==> config.mk <==
export PLATFORM = asap7
export DESIGN_NAME = uart_tx
export DESIGN_NICKNAME = d
export VERILOG_FILES = /design/src/rtl/uart_pkg.sv /design/src/rtl/uart_tx_datapath.sv /design/src/rtl/uart_tx.sv
export SDC_FILE = /design/constraint.sdc
export NUM_CORES = 1
export LEC_CHECK = 0
export BUFFER_PORTS_ARGS = -buffer_cell BUFx4_ASAP7_75t_R
export CAP_MARGIN = 25
export CORE_MARGIN = 1
export CORE_UTILIZATION = 40
export CORNER = TC
export CTS_CLUSTER_DIAMETER = 25
export CTS_CLUSTER_SIZE = 8
export DETAILED_ROUTE_END_ITERATION = 10
export PLACE_DENSITY = 0.63
export RECOVER_POWER = 100
export SLEW_MARGIN = 20
export SYNTH_ARGS = -nofsm -noshare
export SYNTH_HDL_FRONTEND = slang
export SYNTH_SLANG_ARGS = --single-unit
==> constraint.sdc <==
# times in ps, capacitances in fF
create_clock -name clk -period 670 [get_ports clk]
set_clock_uncertainty 5 [all_clocks]
set_input_delay 134 -clock clk [delete_from_list [all_inputs] [get_ports clk]]
set_output_delay 134 -clock clk [all_outputs]
set_load 5 [all_outputs]
==> src/rtl/uart_pkg.sv <==
// Shared UART definitions: controller state encoding (used by both TX and RX
// controllers) and the default link constants.
package uart_pkg;

    typedef enum logic [1:0] {
        IDLE  = 2'd0,
        START = 2'd1,
        DATA  = 2'd2,
        STOP  = 2'd3
    } uart_state_t;

    localparam int UART_CLKS_PER_BIT = 868;
    localparam int UART_WORD_SIZE    = 8;

endpackage

==> src/rtl/uart_tx_datapath.sv <==
// UART transmit datapath: word shift register, data-bit counter and baud counter.
// The controller decides when to load and shift; this block only reports timing.
module uart_tx_datapath
    import uart_pkg::*;
#(
    parameter int WORD_SIZE          = UART_WORD_SIZE,
    parameter int WORD_SIZE_WIDTH    = 4,
    parameter int CLKS_PER_BIT       = UART_CLKS_PER_BIT,
    parameter int CLKS_PER_BIT_WIDTH = 10
) (
    input  logic                 clk,
    input  logic                 reset_b,
    input  logic                 load,
    input  logic                 active,
    input  logic                 shift,
    input  logic [WORD_SIZE-1:0] data_in,
    output logic                 data_bit,
    output logic                 next_bit,
    output logic                 Baud_Tick,
    output logic                 baud_last_next,
    output logic                 Bit_Count_Reached
);

    localparam logic [CLKS_PER_BIT_WIDTH-1:0] BAUD_LAST = CLKS_PER_BIT_WIDTH'(CLKS_PER_BIT - 1);
    localparam logic [WORD_SIZE_WIDTH-1:0]    BIT_ONE   = WORD_SIZE_WIDTH'(1);
    localparam logic [WORD_SIZE_WIDTH-1:0]    BIT_FULL  = WORD_SIZE_WIDTH'(WORD_SIZE);

    logic [WORD_SIZE-1:0]          shift_reg;
    logic [WORD_SIZE_WIDTH-1:0]    bit_cnt;
    logic [CLKS_PER_BIT_WIDTH-1:0] baud_cnt;
    logic [CLKS_PER_BIT_WIDTH-1:0] baud_cnt_nxt;

    assign Baud_Tick = (baud_cnt == BAUD_LAST);

    // Counter sits at 0 while idle so the first start-bit cycle is count 0.
    always_comb begin
        baud_cnt_nxt = baud_cnt + 1'b1;
        if (load || !active || Baud_Tick)
            baud_cnt_nxt = '0;
    end

    // Lets the controller register TX_Done so it lands on the last stop cycle.
    assign baud_last_next    = (baud_cnt_nxt == BAUD_LAST);
    // The bit finishing at this boundary brings the count to WORD_SIZE.
    assign Bit_Count_Reached = ((bit_cnt + BIT_ONE) == BIT_FULL);

    assign data_bit = shift_reg[0];
    assign next_bit = shift_reg[1];

    always_ff @(posedge clk) begin
        if (reset_b) begin
            shift_reg <= '0;
            bit_cnt   <= '0;
            baud_cnt  <= '0;
        end else begin
            baud_cnt <= baud_cnt_nxt;
            if (load) begin
                shift_reg <= data_in;
                bit_cnt   <= '0;
            end else if (shift) begin
                // Fill with 1s so a drained register can never pull the line low.
                shift_reg <= {1'b1, shift_reg[WORD_SIZE-1:1]};
                bit_cnt   <= bit_cnt + BIT_ONE;
            end
        end
    end

endmodule

==> src/rtl/uart_tx.sv <==
// UART 8N1 transmitter controller: valid/ready intake, frame FSM and registered
// line/status outputs on top of uart_tx_datapath.
module uart_tx
    import uart_pkg::*;
#(
    parameter int WORD_SIZE          = UART_WORD_SIZE,
    parameter int WORD_SIZE_WIDTH    = 4,
    parameter int CLKS_PER_BIT       = UART_CLKS_PER_BIT,
    parameter int CLKS_PER_BIT_WIDTH = 10
) (
    input  logic                 clk,
    input  logic                 reset_b,
    input  logic [WORD_SIZE-1:0] TX_Data_in,
    input  logic                 TX_Data_Valid,
    output logic                 TX_Ready,
    output logic                 TX_Data_out,
    output logic                 TX_Busy,
    output logic                 TX_Done
);

    uart_state_t state, state_nxt;
    logic load, active, shift;
    logic data_bit, next_bit, baud_tick, baud_last_next, bit_count_reached;
    logic line_nxt, ready_nxt, busy_nxt, done_nxt;

    // TX_Ready is only ever high in IDLE, so it doubles as the state qualifier.
    assign load   = TX_Data_Valid && TX_Ready;
    assign active = (state != IDLE);
    assign shift  = (state == DATA) && baud_tick;

    uart_tx_datapath #(
        .WORD_SIZE         (WORD_SIZE),
        .WORD_SIZE_WIDTH   (WORD_SIZE_WIDTH),
        .CLKS_PER_BIT      (CLKS_PER_BIT),
        .CLKS_PER_BIT_WIDTH(CLKS_PER_BIT_WIDTH)
    ) u_datapath (
        .clk              (clk),
        .reset_b          (reset_b),
        .load             (load),
        .active           (active),
        .shift            (shift),
        .data_in          (TX_Data_in),
        .data_bit         (data_bit),
        .next_bit         (next_bit),
        .Baud_Tick        (baud_tick),
        .baud_last_next   (baud_last_next),
        .Bit_Count_Reached(bit_count_reached)
    );

    always_comb begin
        state_nxt = state;
        case (state)
            IDLE:    if (load)                           state_nxt = START;
            START:   if (baud_tick)                      state_nxt = DATA;
            DATA:    if (baud_tick && bit_count_reached) state_nxt = STOP;
            STOP:    if (baud_tick)                      state_nxt = IDLE;
            default:                                     state_nxt = IDLE;
        endcase

        // Outputs are computed for the coming cycle and registered below.
        line_nxt = 1'b1;
        case (state_nxt)
            START:   line_nxt = 1'b0;
            DATA:    line_nxt = shift ? next_bit : data_bit;
            default: line_nxt = 1'b1;
        endcase
        ready_nxt = (state_nxt == IDLE);
        busy_nxt  = !ready_nxt;
        done_nxt  = (state_nxt == STOP) && baud_last_next;
    end

    always_ff @(posedge clk) begin
        if (reset_b) begin
            state       <= IDLE;
            TX_Data_out <= 1'b1;
            TX_Ready    <= 1'b1;
            TX_Busy     <= 1'b0;
            TX_Done     <= 1'b0;
        end else begin
            state       <= state_nxt;
            TX_Data_out <= line_nxt;
            TX_Ready    <= ready_nxt;
            TX_Busy     <= busy_nxt;
            TX_Done     <= done_nxt;
        end
    end

endmodule

# After elaboration in Yosys (flattened, before gate mapping)

Cells that the tools add are included.

Output and inout bits: 4
Bits of input ports: 11
Word-level logic and storage cells: 42
Register bits: 28

$add $sub $neg: 2
Muxes and demuxes: 10
Equality and inequality tests: 9
Reductions and logical operators: 13

Operators with widths:

| operator                | count |
|---|---|
| $eq A10 B10 Y1 const B  | 2 |
| $mux W8                 | 2 |
| $add A10 B1 Y10 const B | 1 |
| $mux W10                | 1 |
| $eq A2 B2 Y1 const B    | 4 |
| $mux W2                 | 4 |
| $pmux W2 S4             | 1 |
| $add A4 B1 Y4 const B   | 1 |
| $eq A2 B1 Y1 const B    | 2 |
| $eq A4 B4 Y1 const B    | 1 |
| $logic_and A1 B1 Y1     | 4 |
| $logic_not A2 Y1        | 2 |
| $reduce_bool A2 Y1      | 2 |
| $logic_not A1 Y1        | 2 |
| $logic_or A1 B1 Y1      | 2 |
| $pmux W1 S2             | 1 |
| $reduce_or A2 Y1        | 1 |
| $mux W1                 | 1 |

# Longest topological paths before layout

Gate-level depths: netlist of the first run.

Depth after elaboration: 7
Depth in mapped cells: 7
Mapped depth without buffers: 5

# Hierarchy

From an unflattened synthesis of the first run, not the netlist that was laid out.

Cell total of the unflattened synthesis: 156
Area, all modules: 19.785 sq um

Modules (own cells, without submodules):

| module           | area an instance (sq um) | seq. area each (sq um) | cells each | instances |
|---|---|---|---|---|
| uart_tx_datapath | 15.119                   | 6.415                  | 117        | 1 |
| uart_tx          | 4.666                    | 1.750                  | 39         | 1 |

# Worst setup path after synthesis of the first run

Ideal clock, no wire load.

Path kind: in2reg
From: input reset_b
To: register u_datapath.baud_cnt[2]
Cell stages on the path: 5
Data arrival time: 272.4 ps
Library setup time: 20.3 ps
Path buffers: 1
Setup slack: 372.3 ps
Path through: INVx1 AND2x2 OA211x2 BUFx2 AND3x1

RTL lines:

| what                 | line                   | RTL |
|---|---|---|
| start, declared      | uart_tx.sv:12          | `input logic reset_b,` |
| end signal, assigned | uart_tx_datapath.sv:56 | `baud_cnt <= baud_cnt_nxt;` |
| end, declared        | uart_tx_datapath.sv:30 | `logic [CLKS_PER_BIT_WIDTH-1:0] baud_cnt;` |

# Worst setup path after layout of the first run

From: register u_datapath.baud_cnt[2]
To: register u_datapath.shift_reg[6]

Cells in the longest elaborated chain, start to end: 3

Ends and longest elaborated chain:

| what                                | line                   | RTL |
|---|---|---|
| $eq A10 B10 Y1                      | uart_tx_datapath.sv:33 | `assign Baud_Tick = (baud_cnt == BAUD_LAST);` |
| $logic_and A1 B1 Y1                 | uart_tx.sv:29          | `assign shift = (state == DATA) && baud_tick;` |
| $reduce_bool A2 Y1 (no source line) | -                      |  |
| end signal, assigned                | uart_tx_datapath.sv:58 | `shift_reg <= data_in;` |
| end signal, assigned                | uart_tx_datapath.sv:62 | `shift_reg <= {1'b1, shift_reg[WORD_SIZE-1:1]};` |
| end, declared                       | uart_tx_datapath.sv:28 | `logic [WORD_SIZE-1:0] shift_reg;` |

Every way passes these cells.
A chain may end at the register's enable or synchronous reset.

==> results.toml, run 1 <==
[run_status]
status = "completed"

[synthesis]
synthesis.area_um2 = 20.9
syn_avg_cell_area_um2 = 0.135
yosys_most_used_dff = "DFFHQNx1"
syn-instance-count = 155
ys_seq_area_share_pct = 39.1
synth_area_leaders = "DFFHQNx1, AND3x1, OA211x2, OR4x1, NAND2x1"
synth-simple-area-share_pct = 26.4
yosysTopAreaCell = "DFFHQNx1"
ys_types = 30
synth_comb_area_leader = "simple AND/OR/NAND/NOR gates"
synth_compound_area_share_pct = 19.3
yosysWarnings = 1
ys_async_sr_fraction_pct = 0
ys_ff_latch = 28
syn_nets = 166
synth_xor_xnor_area_share_pct = 6.21
synth_adder_area_share_pct = 0
synth_top_area_share_pct = 39.1

[place]
place_inst = 212
detailedPlace.worstSlack_ps = 323
gp_congestion = 0.487
hpwl_um = 232
port_buffers = 14

[final_layout]
diodes = 0
finalNetCount = 176
stdcell_count = 216
final_core_util_pct = 46.0
syn2layout_area_growth_pct = 11.0
largest_reg_flops = 10
drive_above_1_share_pct = 36.0

[setup_path]
worstPathRequired_ps = 707
worst_setup_path_start_kind = "register"
cp_max_fo = 18
arrival_ps = 385
end_kind = "register"
path_class = "reg -> reg"

[clocking]
cts_setup_buffers = 0
cts_buffers = 3
cts_max_level = 1
cts_root_buf = "BUFx2"
clk_latency_ps = 52
cts_resized = 0
cts.sinks = 28
clockBufferDepth = 2
path_clk_slew_ps = 48
cts_tree = "done"
ctsHoldBuffers = 0

[floorplan]
ios = 15
die_w_um = 9.23
initial_core_util_pct = 41.4
fp.dieH_um = 9.23
core_um2 = 50.4
floorplan.rows = 26
die-area_um2 = 85.1

[routing]
drc = 0
ant_nets = 0
avgViaCountPerCell = 6.18
first_pass_iters = 2
wl_um = 314
drt_iter0_markers = 35
num_vias = 1334
post_drt_wl_per_cell_um = 1.45

[hold_path]
hold_path.class = "reg -> reg"

[timing]
hold_viol_final = 0
setup_tns_ps = 0
slew_violations = 0
slew-limit-headroom_pct = 56.9
fin_crit_ps = 348
worst_pin_slew_ps = 138
setup_ws_ps = 322
fin_crit_sh_pct = 52.0
setup_violations = 0
max_freq_mhz = 2870
rsz0062_at_grt = "no"

[grt]
grt_pass1_wl_um = 551
grt_usage_pct = 4.85
grt_max_degree = 20
grt_pass1_vias = 1251
grt_overflow_total = 0

[pwr]
peakVddDrop_mv = 1.00
power_density_nw_per_um2 = 3680
p_leak_nw = 19.8

[run]
maxCapViolCount = 0
stage by stage:
step | instance area [µm²] | total power (W) | hold WS, ps
5_1_grt | 23.2 | 0.0000877 | 63.4
3_3_place_gp | 22.9 | 0.0000656 | 62.5
4_1_cts | 23.2 | 0.0000859 | 60.8
2_1_floorplan | 20.9 | 0.0000623 | 60.3
6_report | 23.2 | 0.0000854 | 60.3
3_5_place_dp | 22.9 | 0.0000656 | 62.1
report_power, final:
group / leakage (nW) / internal (W) / switching [W]
clock network: 0.341 / 0.00000738 / 0.0000148
registers: 6.20 / 0.0000510 / 0.00000105
logic: 13.3 / 0.00000580 / 0.00000529
worst paths after layout:
kind	slack, ps	cells past startpoint	from	endpoint
min reg2reg	60	2	u_datapath.bit_cnt[2]	u_datapath.bit_cnt[2]
min	60	2	u_datapath.bit_cnt[2]	u_datapath.bit_cnt[2]
max reg2reg	322	5	u_datapath.baud_cnt[2]	u_datapath.shift_reg[6]
max	322	5	u_datapath.baud_cnt[2]	u_datapath.shift_reg[6]
synthesized netlist by cell type, types with 2 or more instances:
cell type and count:
OR5x1 4, XNOR2x2 4, INVx2 2, NOR2x1 2
INVx1 18, AO21x1 3, OA31x2 2, OR4x1 10
OA21x2 7, NAND2x1 11, AO211x2 2, XOR2x2 3
BUFx2 4, AND3x1 12, BUFx3 3, AOI21x1 2
AND2x2 10, OAI21x1 4, OR3x1 6, DFFHQNx1 28
OA211x2 9
critical path, stage by stage, from the launching register on:
cell and delay [ps]:
DFFHQNx1 75, NAND2x1 16, OR5x1 99, NOR3x1 74, OA211x2 46, OA21x2 22
logic make-up after synthesis:
| kind of cell | count (synthesis) |
|---|---|
| xor+xnor | 8 |
| compound gates | 31 |
| flops | 28 |
| buf+inv | 29 |
| simple gates | 59 |
placed cells by master, fill, tap and decap left out, drive strengths merged:
cell	Yosys	layout
OA211	9	9
OAI21	4	4
INV	20	20
OR5	4	4
AND4	1	1
OR3	6	6
AND2	10	10
BUF	9	18
NAND2	11	11
NOR3	1	1
AND3	13	13
AO31	1	1
AOI211	1	1
AO21	3	3
OR4	10	10
OR2	1	1
OA21	7	7
XOR2	3	3
AOI21	2	2
NOR2	2	2
AO211	2	2
OA31	2	2
DFFHQN	28	28
XNOR2	5	5
layout make-up:
cell class / count / area [µm²]
fill: 249 / 27.2
multi-input combinational: 98 / 10.9
sequential: 28 / 8.16
tap: 52 / 1.52
timing repair buffer: 14 / 1.43
inverter: 20 / 0.889
clock buffer: 4 / 0.335
per-layer routing:
metal  vias up  global-route usage [%]  wire, µm
M7           -                       0         0
M2         716                    11.7       136
M1         552                       -         -
M4          13                    1.38        21
M5           0                    1.64        11
M3          53                    8.96       145
M6           0                       0         0
Power figures use the tool's default switching activity.
==> run 2, diff against run 1 <==
--- a/config.mk
+++ b/config.mk
@@ -5,6 +5,7 @@
 export SDC_FILE = /design/constraint.sdc
 export NUM_CORES = 1
 export LEC_CHECK = 0
+export ABC_AREA = 1
 export BUFFER_PORTS_ARGS = -buffer_cell BUFx4_ASAP7_75t_R
 export CAP_MARGIN = 25
 export CORE_MARGIN = 1
==> constraint.sdc (replaced) <==
# times in ps, capacitances in fF
create_clock -name clk -period 340 [get_ports clk]
set_clock_uncertainty 5 [all_clocks]
set_input_delay 68 -clock clk [delete_from_list [all_inputs] [get_ports clk]]
set_output_delay 68 -clock clk [all_outputs]
set_load 5 [all_outputs]
==> run 2 against run 1 <==
Net effect: sequential power increased by 100%; global-route usage grew 0.31 points; sequential share of layout area shrank 5.5 points; critical endpoint is now u_datapath.baud_cnt[2]; sequential cell count unchanged; final area increased by 19%; routed wire length rose by 18%.
==> results.toml, run 2 <==
[setup_path]
worst_setup_path_start_kind = "register"
r2r-start = "u_datapath.baud_cnt[0]"
path_class = "reg -> reg"
arrival_ps = 345
cp_max_fo = 8
worstPathRequired_ps = 376
cp-startpoint = "u_datapath.baud_cnt[0]"
reg2reg_depth = 7
end_kind = "register"

[grt]
grt_usage_pct = 5.16
grt_overflow_total = 0
grt_pass1_wl_um = 650
grt_pass1_vias = 1503
grt_max_degree = 16

[timing]
fin_crit_ps = 309
worst_pin_slew_ps = 82.9
fin_crit_sh_pct = 90.9
slew-limit-headroom_pct = 74.1
setup_violations = 0
setup_tns_ps = 0
hold_viol_final = 0
max_freq_mhz = 3240
slew_violations = 0
rsz0062_at_grt = "no"

[clocking]
cts_max_level = 1
cts_buffers = 3
clk_latency_ps = 52
cts_root_buf = "BUFx2"
ctsHoldBuffers = 0
cts.sinks = 28
path_clk_slew_ps = 48
cts_resized = 0
clockBufferDepth = 2
cts_tree = "done"
cts_setup_buffers = 0

[hold_path]
min_from = "TX_Data_in[7]"
whs_path_depth = 3
hold_path.class = "in -> reg"

[floorplan]
fp.dieH_um = 9.81
die_w_um = 9.81
ios = 15
die-area_um2 = 96.2
floorplan.rows = 28
core_um2 = 58.8
initial_core_util_pct = 41.5

[pwr]
peakVddDrop_mv = 1.70
power_density_nw_per_um2 = 6440
p_leak_nw = 22.0

[final_layout]
syn2layout_area_growth_pct = 12.7
mostFrequentLayoutCell = "DFFHQNx1"
diodes = 0
largest_reg_flops = 10
fill_cells = 321
stdcell_count = 266
final_cell_mix = "DFFHQNx1, INVx1, NOR2x1"
drive_above_1_share_pct = 22.9
finalNetCount = 222

[routing]
ant_nets = 0
post_drt_wl_per_cell_um = 1.39
avgViaCountPerCell = 5.68
num_vias = 1511
first_pass_iters = 2
wl_um = 370
drc = 0
drt_iter0_markers = 22

[synthesis]
ys_ff_latch = 28
yosysTopAreaCell = "DFFHQNx1"
synth.most_common_cell = "DFFHQNx1"
ys_seq_area_share_pct = 33.5
syn_nets = 204
yosys_most_used_dff = "DFFHQNx1"
ys_types = 26
synthTopCellsByCount = "DFFHQNx1, NOR2x1, INVx1"
synth_area_leaders = "DFFHQNx1, NOR2x1, AOI21x1, NAND2x1, OAI21x1"
synth_top_area_share_pct = 33.5
ys_async_sr_fraction_pct = 0
syn_avg_cell_area_um2 = 0.126
syn-instance-count = 193
synthesis.area_um2 = 24.4
yosysWarnings = 1

[run]
maxCapViolCount = 0

[place]
place_inst = 262
hpwl_um = 302
port_buffers = 14
gp_congestion = 0.540

[run_status]
status = "completed"
[run 2: worst max-delay path, stage by stage (launching register included)]
cell and delay, ps:
DFFHQNx1 85, NOR2x2 35, NAND2x1 35, NOR2x2 18, AOI21x1 44, AND2x2 34
INVx1 23, NOR3x1 16
[run 2: path summary, 6_finish.rpt]
kind,slack (ps),to
min reg2reg,49,u_datapath.shift_reg[7]
min,32,u_datapath.shift_reg[7]
max reg2reg,31,u_datapath.baud_cnt[2]
max,31,u_datapath.baud_cnt[2]
[run 2: routing by layer]
metal,wire [µm],share of wire (%),GRT usage [%],up-vias
M7,0,0,0,-
M3,178,48,9.98,33
M6,0,0,0,0
M4,15,4.1,1.13,14
M2,163,44,11.9,812
M5,12,3.2,2.10,0
M1,-,-,-,652
[run 2: layout make-up]
cell class,count,area (µm²),share of cell area (%)
clock buffers,4,0.335,1.22
inverters,30,1.40,5.09
multi-input cells,132,14.4,52.3
flip-flops and latches,28,8.16,29.7
well taps,56,1.63,5.94
repair buffers,16,1.59,5.78
[run 2: power by group]
group | total (W) | internal [W] | switching, W | leakage (nW)
clock | 0.0000439 | 0.0000145 | 0.0000294 | 0.341
sequential | 0.000104 | 0.000101 | 0.00000275 | 6.20
combinational | 0.0000291 | 0.0000119 | 0.0000171 | 15.4
[run 2: through the flow]
step	setup slack [ps]	area (µm²)	power, W	hold WS, ps	utilization [%]
after CTS	40.1	27.7	0.000179	29.6	47.2
after detailed placement	41.2	27.4	0.000138	50.6	46.6
after global placement	39.5	27.4	0.000138	50.4	46.6
after floorplan	62.6	24.4	0.000130	48.5	-
final	31.0	27.5	0.000177	31.9	46.8
after global routing	17.5	27.5	0.000183	27.6	46.8
[run 2: cells by family after synthesis]
kind of cell | Yosys count | share of synthesized area (%)
AND/OR/NAND/NOR | 86 | 36.7
flip-flops | 28 | 33.5
buffers and inverters | 33 | 6.81
AO/OA/AOI/OAI | 40 | 19.1
XOR/XNOR | 6 | 3.95
==> run 3, diff against run 2 <==
--- a/config.mk
+++ b/config.mk
@@ -8,13 +8,12 @@
 export ABC_AREA = 1
 export BUFFER_PORTS_ARGS = -buffer_cell BUFx4_ASAP7_75t_R
 export CAP_MARGIN = 25
-export CORE_MARGIN = 1
-export CORE_UTILIZATION = 40
+export CORE_UTILIZATION = 32
 export CORNER = TC
 export CTS_CLUSTER_DIAMETER = 25
 export CTS_CLUSTER_SIZE = 8
 export DETAILED_ROUTE_END_ITERATION = 10
-export PLACE_DENSITY = 0.63
+export PLACE_DENSITY = 0.54
 export RECOVER_POWER = 100
 export SLEW_MARGIN = 20
 export SYNTH_ARGS = -nofsm -noshare
==> run 3 against run 2 <==
Net effect: routed wire length increased by 1.1%; register-to-register slack about the same; combinational power about the same; first-iteration DRC count decreased by 32%; die area increased by 20%; power decreased by 0.90%.
==> results.toml, run 3 (synthesis gave the netlist of run 2 again) <==
[place]
hpwl_um = 301
port_buffers = 14
detailedPlace.worstSlack_ps = 41.4
gp_congestion = 0.532
placed_cell_area_um2 = 27.6

[floorplan]
floorplan.rows = 32
core_um2 = 75.1
die_w_um = 10.7
ios = 15
initial_core_util_pct = 32.5
die-area_um2 = 115
fp.dieH_um = 10.7

[routing]
first_pass_iters = 2
post_drt_wl_per_cell_um = 1.36
ant_nets = 0
wl_um = 374
num_vias = 1519
drc = 0
wl_m2_um = 174
wl_m4_um = 16
drt_iter0_markers = 15
wl_m3_um = 176
avgViaCountPerCell = 5.54

[timing]
setup_ws_ps = 30.1
worst_pin_slew_ps = 81.6
max_freq_mhz = 3230
setup_tns_ps = 0
fin_crit_sh_pct = 91.1
setup_violations = 0
hold_viol_final = 0
fin_crit_ps = 310
rsz0062_at_grt = "no"
slew_violations = 0
slew-limit-headroom_pct = 74.5

[clocking]
ctsHoldBuffers = 0
cts_resized = 0
cts_tree = "done"
clockBufferDepth = 2
cts_max_level = 1
cts.sinks = 28
clk_latency_ps = 55
path_clk_slew_ps = 53
cts_root_buf = "BUFx2"
cts_buffers = 3
cts_setup_buffers = 0

[pwr]
peakVddDrop_mv = 1.89
power_density_nw_per_um2 = 6320
p_leak_nw = 21.9
finalPower_w = 0.000175

[grt]
grt_overflow_total = 0
grt_max_degree = 17
grt_pass1_vias = 1431
grt_usage_pct = 4.38
grt_pass1_wl_um = 636

[final_layout]
multi_input_area_um2 = 14.4
finalNetCount = 222
largest_reg_flops = 10
diodes = 0
mostFrequentLayoutCell = "DFFHQNx1"
regArea_um2 = 8.16
drive_above_1_share_pct = 23.3
syn2layout_area_growth_pct = 13.9
final_core_util_pct = 37.0
final_cell_mix = "DFFHQNx1, NOR2x1, INVx1"
fill_cells = 363
fin_area_um2 = 27.8

[run]
maxCapViolCount = 0

[setup_path]
r2r_end = "TX_Done"
arrival_ps = 348
rrSetupSlack_ps = 30
path_class = "reg -> reg"
cp_max_fo = 8
cp-endpoint = "TX_Done"
worst_setup_path_start_kind = "register"
cp-startpoint = "u_datapath.baud_cnt[0]"
worstPathRequired_ps = 378
r2r-start = "u_datapath.baud_cnt[0]"
reg2reg_depth = 8
end_kind = "register"

[hold_path]
hold_path.class = "in -> reg"

[run_status]
status = "completed"
[run 3: changes by cell type in the layout (fill, tap and decap cells not counted)]
cell | before | now
INVx3 | 1 | 2
NOR2x2 | 6 | 5
BUFx4f | 1 | 0
INVx1 | 25 | 24
NOR2x1 | 25 | 26
INVx2 | 4 | 5
NAND3x1 | 6 | 5
NAND3x2 | 0 | 1
[run 3: layout make-up]
class,instances,area share (%)
clock inverters,1,0.262
flip-flops and latches,28,29.4
repair buffers,16,5.72
multi-input cells,132,52.0
inverters,30,5.09
well taps,64,6.72
clock buffers,3,0.787
[run 3: through the flow]
stage	instances	hold slack (ps)
2_1_floorplan	193	48.5
3_3_place_gp	270	50.1
3_5_place_dp	270	50.5
4_1_cts	274	26.9
5_1_grt	274	26.4
6_report	274	28.1
[run 3: worst max-delay path, stage by stage (launching register included)]
cell	delay, ps
DFFHQNx1	85
NOR2x2	37
NAND2x1	36
NOR2x2	18
AOI21x1	43
OAI21x1	29
NOR2x1	17
NAND2x1	15
NOR2x2	10
[run 3: worst min-delay path by stage]
stage                                  from                       to  slack [ps]  cells after the start
finish                        TX_Data_in[7]  u_datapath.shift_reg[7]          28                      3
global route                  TX_Data_in[7]  u_datapath.shift_reg[7]          26                      3
CTS                           TX_Data_in[7]  u_datapath.shift_reg[7]          27                      3
detailed placement  u_datapath.shift_reg[7]  u_datapath.shift_reg[7]          51                      1
global placement    u_datapath.shift_reg[7]  u_datapath.shift_reg[7]          50                      1
floorplan           u_datapath.shift_reg[7]  u_datapath.shift_reg[7]          49                      1
[run 3: where the power goes]
part | switching (W) | internal, W | total, W
combinational | 0.0000172 | 0.0000119 | 0.0000292
clock | 0.0000317 | 0.0000105 | 0.0000423
sequential | 0.00000264 | 0.000101 | 0.000104
total | 0.0000516 | 0.000124 | 0.000175
[run 3: per-layer routing]
| layer | vias up | GRT usage (%) | share of wire (%) |
|---|---|---|---|
| M7 | - | 0 | 0 |
| M6 | 0 | 0 | 0 |
| M5 | 0 | 1.08 | 1.9 |
| M1 | 651 | - | - |
| M4 | 5 | 1.47 | 4.3 |
| M2 | 836 | 10.5 | 47 |
| M3 | 27 | 8.35 | 47 |
